<file path="src/rtl/multicycle_control_pkg.sv">
// Shared definitions for the multi-cycle control unit: opcodes, R-type funcs,
// ALU codes, instruction classes, FSM states and the Moore strobe decode.
package multicycle_control_pkg;

  localparam int OPC_W_DEF  = 6;
  localparam int FUNC_W_DEF = 6;

  localparam logic [5:0] OPC_RTYPE = 6'b100000;
  localparam logic [5:0] OPC_LI    = 6'b111000;
  localparam logic [5:0] OPC_LUI   = 6'b111001;
  localparam logic [5:0] OPC_ADDI  = 6'b110000;
  localparam logic [5:0] OPC_ANDI  = 6'b110010;
  localparam logic [5:0] OPC_ORI   = 6'b110011;
  localparam logic [5:0] OPC_LW    = 6'b001111;
  localparam logic [5:0] OPC_SW    = 6'b011111;
  localparam logic [5:0] OPC_BEQ   = 6'b000000;
  localparam logic [5:0] OPC_BNE   = 6'b000001;
  localparam logic [5:0] OPC_B     = 6'b111111;

  localparam logic [5:0] FN_ADD = 6'b110000;
  localparam logic [5:0] FN_SUB = 6'b110001;
  localparam logic [5:0] FN_AND = 6'b110010;
  localparam logic [5:0] FN_OR  = 6'b110011;
  localparam logic [5:0] FN_NOT = 6'b110100;
  localparam logic [5:0] FN_SRA = 6'b111000;
  localparam logic [5:0] FN_SRL = 6'b111001;
  localparam logic [5:0] FN_SLL = 6'b111010;
  localparam logic [5:0] FN_ROL = 6'b111100;
  localparam logic [5:0] FN_ROR = 6'b111101;

  localparam logic [3:0] ALU_ADD = 4'b0000;
  localparam logic [3:0] ALU_SUB = 4'b0001;
  localparam logic [3:0] ALU_AND = 4'b0010;
  localparam logic [3:0] ALU_OR  = 4'b0011;
  localparam logic [3:0] ALU_NOT = 4'b0100;
  localparam logic [3:0] ALU_SRA = 4'b1000;
  localparam logic [3:0] ALU_SRL = 4'b1001;
  localparam logic [3:0] ALU_SLL = 4'b1010;
  localparam logic [3:0] ALU_ROL = 4'b1100;
  localparam logic [3:0] ALU_ROR = 4'b1101;

  typedef enum logic [2:0] {
    CLS_ALU = 3'd0,
    CLS_LW  = 3'd1,
    CLS_SW  = 3'd2,
    CLS_BEQ = 3'd3,
    CLS_BNE = 3'd4,
    CLS_B   = 3'd5,
    CLS_ILL = 3'd6
  } instr_class_e;

  typedef enum logic [2:0] {
    ST_FETCH  = 3'd0,
    ST_DECODE = 3'd1,
    ST_EXEC   = 3'd2,
    ST_MEM    = 3'd3,
    ST_WB     = 3'd4,
`ifdef MULTICYCLE_CONTROL_TRAP_EN
    ST_HALT   = 3'd6,
`endif
    ST_BRANCH = 3'd5
  } state_e;

  typedef struct packed {
    logic pc_lden;
    logic pc_sel;
    logic rf_wren;
    logic mem_wren;
    logic done;
  } strobe_t;

  // Moore strobes: a function of state and instruction class (plus the zero flag for branches).
  function automatic strobe_t strobes_for(input state_e st, input instr_class_e cls,
                                          input logic zero);
    strobe_t s;
    s = '0;
    case (st)
      ST_MEM: begin
        if (cls == CLS_SW) begin
          s.mem_wren = 1'b1;
          s.pc_lden  = 1'b1;
          s.done     = 1'b1;
        end else begin
          s = '0;
        end
      end
      ST_WB: begin
        s.pc_lden = 1'b1;
        s.done    = 1'b1;
        s.rf_wren = (cls == CLS_ALU) || (cls == CLS_LW);
      end
      ST_BRANCH: begin
        s.pc_lden = 1'b1;
        s.done    = 1'b1;
        case (cls)
          CLS_B:   s.pc_sel = 1'b1;
          CLS_BEQ: s.pc_sel = zero;
          CLS_BNE: s.pc_sel = ~zero;
          default: s.pc_sel = 1'b0;
        endcase
      end
      default: s = '0;
    endcase
    return s;
  endfunction

endpackage

</file>
<file path="src/rtl/multicycle_control_if.sv">
// Control <-> datapath bundle. master = control unit, slave = datapath side.
// Illegal exists only when MULTICYCLE_CONTROL_TRAP_EN is defined.
interface multicycle_control_if;
  logic [31:0] Instr;
  logic [31:0] ALU_Out;
  logic [31:0] PC_Immed;
  logic        PC_Sel;
  logic        PC_LdEn;
  logic        RF_WrEn;
  logic        RF_WrData_sel;
  logic        RF_B_sel;
  logic        ALU_Bin_sel;
  logic [3:0]  ALU_func;
  logic        Mem_WrEn;
  logic        Instr_Done;
`ifdef MULTICYCLE_CONTROL_TRAP_EN
  logic        Illegal;
`endif

  modport master (
`ifdef MULTICYCLE_CONTROL_TRAP_EN
    output Illegal,
`endif
    input  Instr, ALU_Out,
    output PC_Immed, PC_Sel, PC_LdEn, RF_WrEn, RF_WrData_sel, RF_B_sel,
    output ALU_Bin_sel, ALU_func, Mem_WrEn, Instr_Done
  );

  modport slave (
`ifdef MULTICYCLE_CONTROL_TRAP_EN
    input  Illegal,
`endif
    output Instr, ALU_Out,
    input  PC_Immed, PC_Sel, PC_LdEn, RF_WrEn, RF_WrData_sel, RF_B_sel,
    input  ALU_Bin_sel, ALU_func, Mem_WrEn, Instr_Done
  );
endinterface

</file>
<file path="src/rtl/multicycle_control_instr_class_decode.sv">
// Combinational instruction decode: opcode/func -> class, ALU_func, mux selects
// and illegal flag. Selects stay constant while the instruction word is held.
module instr_class_decode
  import multicycle_control_pkg::*;
#(
  parameter int OPC_W  = OPC_W_DEF,
  parameter int FUNC_W = FUNC_W_DEF
) (
  input  logic [OPC_W-1:0]  opc_i,
  input  logic [FUNC_W-1:0] func_i,
  output instr_class_e      cls_o,
  output logic [3:0]        alu_func_o,
  output logic              alu_bin_sel_o,
  output logic              rf_b_sel_o,
  output logic              rf_wrdata_sel_o,
  output logic              illegal_o
);

  // Opcode/func table; anything not listed falls back to the illegal class with neutral selects.
  always_comb begin
    cls_o           = CLS_ILL;
    alu_func_o      = ALU_ADD;
    alu_bin_sel_o   = 1'b0;
    rf_b_sel_o      = 1'b0;
    rf_wrdata_sel_o = 1'b0;
    case (opc_i)
      OPC_RTYPE: begin
        case (func_i)
          FN_ADD, FN_SUB, FN_AND, FN_OR, FN_NOT,
          FN_SRA, FN_SRL, FN_SLL, FN_ROL, FN_ROR: begin
            cls_o      = CLS_ALU;
            alu_func_o = func_i[3:0];
          end
          default: cls_o = CLS_ILL;
        endcase
      end
      OPC_LI, OPC_LUI, OPC_ADDI: begin
        cls_o         = CLS_ALU;
        alu_bin_sel_o = 1'b1;
      end
      OPC_ANDI: begin
        cls_o         = CLS_ALU;
        alu_func_o    = ALU_AND;
        alu_bin_sel_o = 1'b1;
      end
      OPC_ORI: begin
        cls_o         = CLS_ALU;
        alu_func_o    = ALU_OR;
        alu_bin_sel_o = 1'b1;
      end
      OPC_LW: begin
        cls_o           = CLS_LW;
        alu_bin_sel_o   = 1'b1;
        rf_wrdata_sel_o = 1'b1;
      end
      OPC_SW: begin
        cls_o         = CLS_SW;
        alu_bin_sel_o = 1'b1;
        rf_b_sel_o    = 1'b1;
      end
      OPC_BEQ: begin
        cls_o      = CLS_BEQ;
        alu_func_o = ALU_SUB;
        rf_b_sel_o = 1'b1;
      end
      OPC_BNE: begin
        cls_o      = CLS_BNE;
        alu_func_o = ALU_SUB;
        rf_b_sel_o = 1'b1;
      end
      OPC_B:   cls_o = CLS_B;
      default: cls_o = CLS_ILL;
    endcase
  end

  assign illegal_o = (cls_o == CLS_ILL);

endmodule

</file>
<file path="src/rtl/multicycle_control.sv">
// Multi-cycle control FSM: sequences datapath strobes, holds the branch zero flag.
// Optional trap-on-illegal (HALT state, Illegal output) via MULTICYCLE_CONTROL_TRAP_EN.
module multicycle_control
  import multicycle_control_pkg::*;
#(
  parameter int OPC_W  = OPC_W_DEF,
  parameter int FUNC_W = FUNC_W_DEF
) (
  input  logic               Clk,
  input  logic               Reset,
  multicycle_control_if.master bus
);

  state_e       state_q, state_d;
  logic         zero_q, zero_d;
  strobe_t      strb_q, strb_d;
  instr_class_e cls_s;
  logic [3:0]   alu_func_s;
  logic         alu_bin_sel_s, rf_b_sel_s, rf_wrdata_sel_s, illegal_s;
  logic         unused_instr_s;

  instr_class_decode #(.OPC_W(OPC_W), .FUNC_W(FUNC_W)) u_dec (
    .opc_i           (bus.Instr[31 -: OPC_W]),
    .func_i          (bus.Instr[FUNC_W-1:0]),
    .cls_o           (cls_s),
    .alu_func_o      (alu_func_s),
    .alu_bin_sel_o   (alu_bin_sel_s),
    .rf_b_sel_o      (rf_b_sel_s),
    .rf_wrdata_sel_o (rf_wrdata_sel_s),
    .illegal_o       (illegal_s)
  );

  assign unused_instr_s = ^bus.Instr[25:16];

  // Next-state logic; zero flag captured only on the EXEC edge.
  always_comb begin
    state_d = state_q;
    zero_d  = zero_q;
    case (state_q)
      ST_FETCH: state_d = ST_DECODE;
      ST_DECODE: begin
        if (illegal_s) begin
`ifdef MULTICYCLE_CONTROL_TRAP_EN
          state_d = ST_HALT;
`else
          // NOP retire through WB: strobe decode suppresses the RF write for this class.
          state_d = ST_WB;
`endif
        end else if (cls_s == CLS_B) begin
          state_d = ST_BRANCH;
        end else begin
          state_d = ST_EXEC;
        end
      end
      ST_EXEC: begin
        zero_d = (bus.ALU_Out == 32'd0);
        case (cls_s)
          CLS_LW, CLS_SW:   state_d = ST_MEM;
          CLS_BEQ, CLS_BNE: state_d = ST_BRANCH;
          default:          state_d = ST_WB;
        endcase
      end
      ST_MEM: begin
        if (cls_s == CLS_LW) begin
          state_d = ST_WB;
        end else begin
          state_d = ST_FETCH;
        end
      end
      ST_WB:     state_d = ST_FETCH;
      ST_BRANCH: state_d = ST_FETCH;
`ifdef MULTICYCLE_CONTROL_TRAP_EN
      ST_HALT:   state_d = ST_HALT;
`endif
      default:   state_d = ST_FETCH;
    endcase
  end

  // Strobes are registered from the next state so each output flop mirrors the current state.
  always_comb begin
    strb_d = strobes_for(state_d, cls_s, zero_d);
  end

  // State, zero flag and strobe registers.
  always_ff @(posedge Clk or negedge Reset) begin
    if (!Reset) begin
      state_q <= ST_FETCH;
      zero_q  <= 1'b0;
      strb_q  <= '0;
    end else begin
      state_q <= state_d;
      zero_q  <= zero_d;
      strb_q  <= strb_d;
    end
  end

`ifdef MULTICYCLE_CONTROL_TRAP_EN
  logic illegal_q;

  // Illegal flag follows HALT; only Reset clears it.
  always_ff @(posedge Clk or negedge Reset) begin
    if (!Reset) begin
      illegal_q <= 1'b0;
    end else begin
      illegal_q <= (state_d == ST_HALT);
    end
  end

  assign bus.Illegal = illegal_q;
`endif

  assign bus.PC_Immed      = {{14{bus.Instr[15]}}, bus.Instr[15:0], 2'b00};
  assign bus.PC_Sel        = strb_q.pc_sel;
  assign bus.PC_LdEn       = strb_q.pc_lden;
  assign bus.RF_WrEn       = strb_q.rf_wren;
  assign bus.Mem_WrEn      = strb_q.mem_wren;
  assign bus.Instr_Done    = strb_q.done;
  assign bus.RF_WrData_sel = rf_wrdata_sel_s;
  assign bus.RF_B_sel      = rf_b_sel_s;
  assign bus.ALU_Bin_sel   = alu_bin_sel_s;
  assign bus.ALU_func      = alu_func_s;

endmodule

</file>
<file path="src/flat_wrapper.sv">
// flat-port wrapper written by rule: the top's interface ports become plain ports
module multicycle_control_flat import multicycle_control_pkg::*;
#(
  parameter int OPC_W  = OPC_W_DEF,
  parameter int FUNC_W = FUNC_W_DEF
)
  (Clk, Reset, bus_Instr, bus_ALU_Out, bus_PC_Immed, bus_PC_Sel, bus_PC_LdEn, bus_RF_WrEn, bus_RF_WrData_sel, bus_RF_B_sel, bus_ALU_Bin_sel, bus_ALU_func, bus_Mem_WrEn, bus_Instr_Done);
  multicycle_control_if bus_i ();
  input  logic Clk;
  input  logic Reset;
  input wire logic [$bits(bus_i.Instr)-1:0] bus_Instr;
  input wire logic [$bits(bus_i.ALU_Out)-1:0] bus_ALU_Out;
  output wire logic [$bits(bus_i.PC_Immed)-1:0] bus_PC_Immed;
  output wire logic [$bits(bus_i.PC_Sel)-1:0] bus_PC_Sel;
  output wire logic [$bits(bus_i.PC_LdEn)-1:0] bus_PC_LdEn;
  output wire logic [$bits(bus_i.RF_WrEn)-1:0] bus_RF_WrEn;
  output wire logic [$bits(bus_i.RF_WrData_sel)-1:0] bus_RF_WrData_sel;
  output wire logic [$bits(bus_i.RF_B_sel)-1:0] bus_RF_B_sel;
  output wire logic [$bits(bus_i.ALU_Bin_sel)-1:0] bus_ALU_Bin_sel;
  output wire logic [$bits(bus_i.ALU_func)-1:0] bus_ALU_func;
  output wire logic [$bits(bus_i.Mem_WrEn)-1:0] bus_Mem_WrEn;
  output wire logic [$bits(bus_i.Instr_Done)-1:0] bus_Instr_Done;
  assign bus_i.Instr = bus_Instr;
  assign bus_i.ALU_Out = bus_ALU_Out;
  assign bus_PC_Immed = bus_i.PC_Immed;
  assign bus_PC_Sel = bus_i.PC_Sel;
  assign bus_PC_LdEn = bus_i.PC_LdEn;
  assign bus_RF_WrEn = bus_i.RF_WrEn;
  assign bus_RF_WrData_sel = bus_i.RF_WrData_sel;
  assign bus_RF_B_sel = bus_i.RF_B_sel;
  assign bus_ALU_Bin_sel = bus_i.ALU_Bin_sel;
  assign bus_ALU_func = bus_i.ALU_func;
  assign bus_Mem_WrEn = bus_i.Mem_WrEn;
  assign bus_Instr_Done = bus_i.Instr_Done;
  multicycle_control #(.OPC_W(OPC_W), .FUNC_W(FUNC_W)) u_core (.Clk(Clk), .Reset(Reset), .bus(bus_i));
endmodule
</file>
<file path="config.mk">
export PLATFORM = ihp-sg13g2
export DESIGN_NAME = multicycle_control_flat
export DESIGN_NICKNAME = d
export VERILOG_FILES = /design/src/rtl/multicycle_control_pkg.sv /design/src/rtl/multicycle_control_if.sv /design/src/rtl/multicycle_control_instr_class_decode.sv /design/src/rtl/multicycle_control.sv /design/src/flat_wrapper.sv
export SDC_FILE = /design/constraint.sdc
export NUM_CORES = 1
export LEC_CHECK = 0
export ABC_AREA = 1
export BUFFER_PORTS_ARGS = -buffer_cell sg13g2_buf_1
export CAP_MARGIN = 20
export CORE_UTILIZATION = 40
export DETAILED_ROUTE_END_ITERATION = 10
export PLACE_DENSITY = 0.9
export SKIP_LAST_GASP = 1
export SLEW_MARGIN = 20
export SYNTH_ARGS = -nofsm -noshare
export SYNTH_HDL_FRONTEND = slang
export SYNTH_SLANG_ARGS = --single-unit
</file>
<file path="constraint.sdc">
create_clock -name Clk -period 1.4 [get_ports Clk]
set_input_delay 0 -clock Clk [delete_from_list [all_inputs] [get_ports Clk]]
set_output_delay 0 -clock Clk [all_outputs]
set_load 0.01 [all_outputs]
</file>
==> metrics <==
status finished, final reports clean; hold_buf cts 0; worst-case hold slack between 0.000008 and 0.000009 ns; Fill cells 261; Die H a little under 100 um; CTS tree done; CP Launch Type flip-flop; DRT Pass-1 Iters 5; post-synthesis simple-gate area fraction 49.9%; DRC 0; Total Routing Usage GR 5.33%; CTS Buf Count 3; fin crit share approximately three quarters; Max clock buf depth 2; Setup Buffers After CTS 0; r2r endpoint u_core.bus.PC_Sel$_DFF_PN0_; R2R depth 10; Final Power roughly 0.71 mW; Fin. Hold Viols 0; DR WL/cell approximately 18 um; commonest cells after routing, fill and taps aside buf_1 (63), nand2_1 (28), nor2_1 (28); YS warnings 1; floorplan row count 16; multiplexer share of the synthesized area 0%; Cells after DPL 191; pwr/cell area between 300 and 400 nW/um^2; Slew HR roughly nine tenths; routed vias 890; Avg Cell Area, Syn ~10 sq um; Final Max Tran Viols 0; placer congestion estimate around 0.51; antenna cell count 0; number of max-cap violations 0; Post-Syn Instances between 150 and 200; clock latency on the worst-skew pair 0.15 ns; Initial Util 42.5%; xor and xnor area share after synthesis 0%; Die X between 90 and 100 um; core area roughly 3800 sq um; Compound-Gate Fraction of Synth Area 4.83%; Cell variety after synth 22; Setup CP Type reg2reg; clk root buf buf_2; critical path arrival 1.08 ns; Final Critical Period 1.05 ns; hpwl dp between 3000 and 4000 um; HP Start bus_Instr[9]; Worst Skew about 0.0013 ns; Max IR drop VDD between 2000 and 2500 uV; FF-to-FF setup slack between 0.3 and 0.4 ns; fin cells 194; vias in the first global route around 950; Yosys reg bits 8; Sum Neg Setup Slack 0 ns; Slew @ Worst Pin 0.232 ns; htree depth 1; hold depth 0; Vias/cell between 4 and 5; I/O pins 110; Layout Nets approximately 260; most common cell after layout, fill and taps aside buf_1; die area between 9000 and 10000 sq um; initial antenna violation count 0; CTS Sinks 8; Final ANT Viol Nets 0; reg-to-reg startpoint u_core.state_q[0]$_DFF_PN0_; crit path max fanout 5; HP Class in2out; global-route wire length before repair ~5700 um; pin count of the biggest net entering global routing 16; layout cell share with drive strength beyond 1 a little over a tenth; Reg clk slew, reported paths about 0.05 ns; Port Buffers between 60 and 70; total global routing overflow 0; maximum clock rate 950 MHz; Leakage around 120 nW; sequential fraction of the synthesis area about a quarter; RSZ-0062 raised after global routing no; Worst Setup End Kind flip-flop; tap cells 0; Setup Viol. Count Final 0; CP Data Required Time between 1 and 1.5 ns; Util after Layout between 40% and 50%; post_cts resized 0; max-fanout violation count 0; Syn-to-layout area delta 15.6%; main combinational cell family by area after synthesis simple AND/OR/NAND/NOR gates; Syn Std Cell Area ~1600 sq um; WL final 3580 um; Hold Crit Endpoint bus_PC_Immed[11]; Detailed Route Iter0 Violations 46
==> routing by layer <==
metal / global-route usage, % / wire (um) / vias up
Metal1: - / - / 531
Metal5: 0 / 0 / -
Metal3: 6.39 / 1190 / 14
Metal2: 16.0 / 2320 / 345
Metal4: 0.206 / 58 / 0
==> per-stage QoR <==
| stage | worst slack, ns | cell area [sq um] |
|---|---|---|
| floorplan | 0.474 | 1620 |
| global placement | 0.378 | 1840 |
| detailed placement | 0.361 | 1840 |
| CTS | 0.340 | 1870 |
| finish | 0.347 | 1870 |
| global route | 0.225 | 1870 |
==> Yosys cell counts, drive strengths merged <==
cell,number,area (sq um)
nand2,36,290
buf,33,240
nor2,30,225
inv,14,92.5
dfrbpq,8,392
nand2b,7,68.9
nand3,7,63.5
nor2b,6,61.7
nor3,6,61.7
o21ai,5,45.4
a21oi,3,32.7
and2,3,27.2
or2,1,9.07
tielo,1,7.26
==> registers in the layout (all words and copies together), names as in the netlist <==
register,cells
u_core.zero_q,1
u_core.bus.Instr_Done,1
u_core.bus.RF_WrEn,1
u_core.state_q,3
u_core.bus.Mem_WrEn,1
u_core.bus.PC_Sel,1
==> worst max path at each step <==
stage / start / endpoint / slack (ns)
after global routing: u_core.state_q[2]$_DFF_PN0_ / u_core.bus.PC_Sel$_DFF_PN0_ / 0.22
after global placement: u_core.state_q[0]$_DFF_PN0_ / u_core.bus.PC_Sel$_DFF_PN0_ / 0.38
after floorplan: u_core.state_q[0]$_DFF_PN0_ / u_core.bus.PC_Sel$_DFF_PN0_ / 0.47
after CTS: u_core.state_q[0]$_DFF_PN0_ / u_core.bus.PC_Sel$_DFF_PN0_ / 0.34
final: u_core.state_q[0]$_DFF_PN0_ / u_core.bus.PC_Sel$_DFF_PN0_ / 0.35
after detailed placement: u_core.state_q[0]$_DFF_PN0_ / u_core.bus.PC_Sel$_DFF_PN0_ / 0.36
==> critical path: stages (launching register included) <==
cell,delay [ns]
dfrbpq_1,0.22
inv_8,0.04
nand3_1,0.21
nor2_2,0.09
nand2_2,0.06
nor2b_2,0.05
nand2_2,0.05
nand2_2,0.04
nand2_2,0.04
nor2b_1,0.07
nor2_1,0.06
==> where the power goes <==
| group | switching, mW | total (mW) | internal [mW] |
|---|---|---|---|
| logic | 0.119 | 0.210 | 0.0905 |
| registers | 0.0254 | 0.412 | 0.387 |
| clock network | 0.0458 | 0.0882 | 0.0423 |
| total | 0.190 | 0.710 | 0.520 |
==> layout make-up <==
cell class	instances	area (sq um)	area share, %
sequential	8	392	21.0
timing repair buffer	63	457	24.5
tie	2	14.5	0.777
multi-input combinational	104	885	47.4
clock buffer	3	27.2	1.46
inverter	14	92.5	4.95
==> kinds of logic (layout without fill, tap and decap cells) <==
logic type / after synthesis / after routing
simple gates: 96 / 96
buf+inv: 47 / 80
compound gates: 8 / 8
flops: 8 / 8
other cells: 1 / 2
Power figures use the tool's default switching activity.
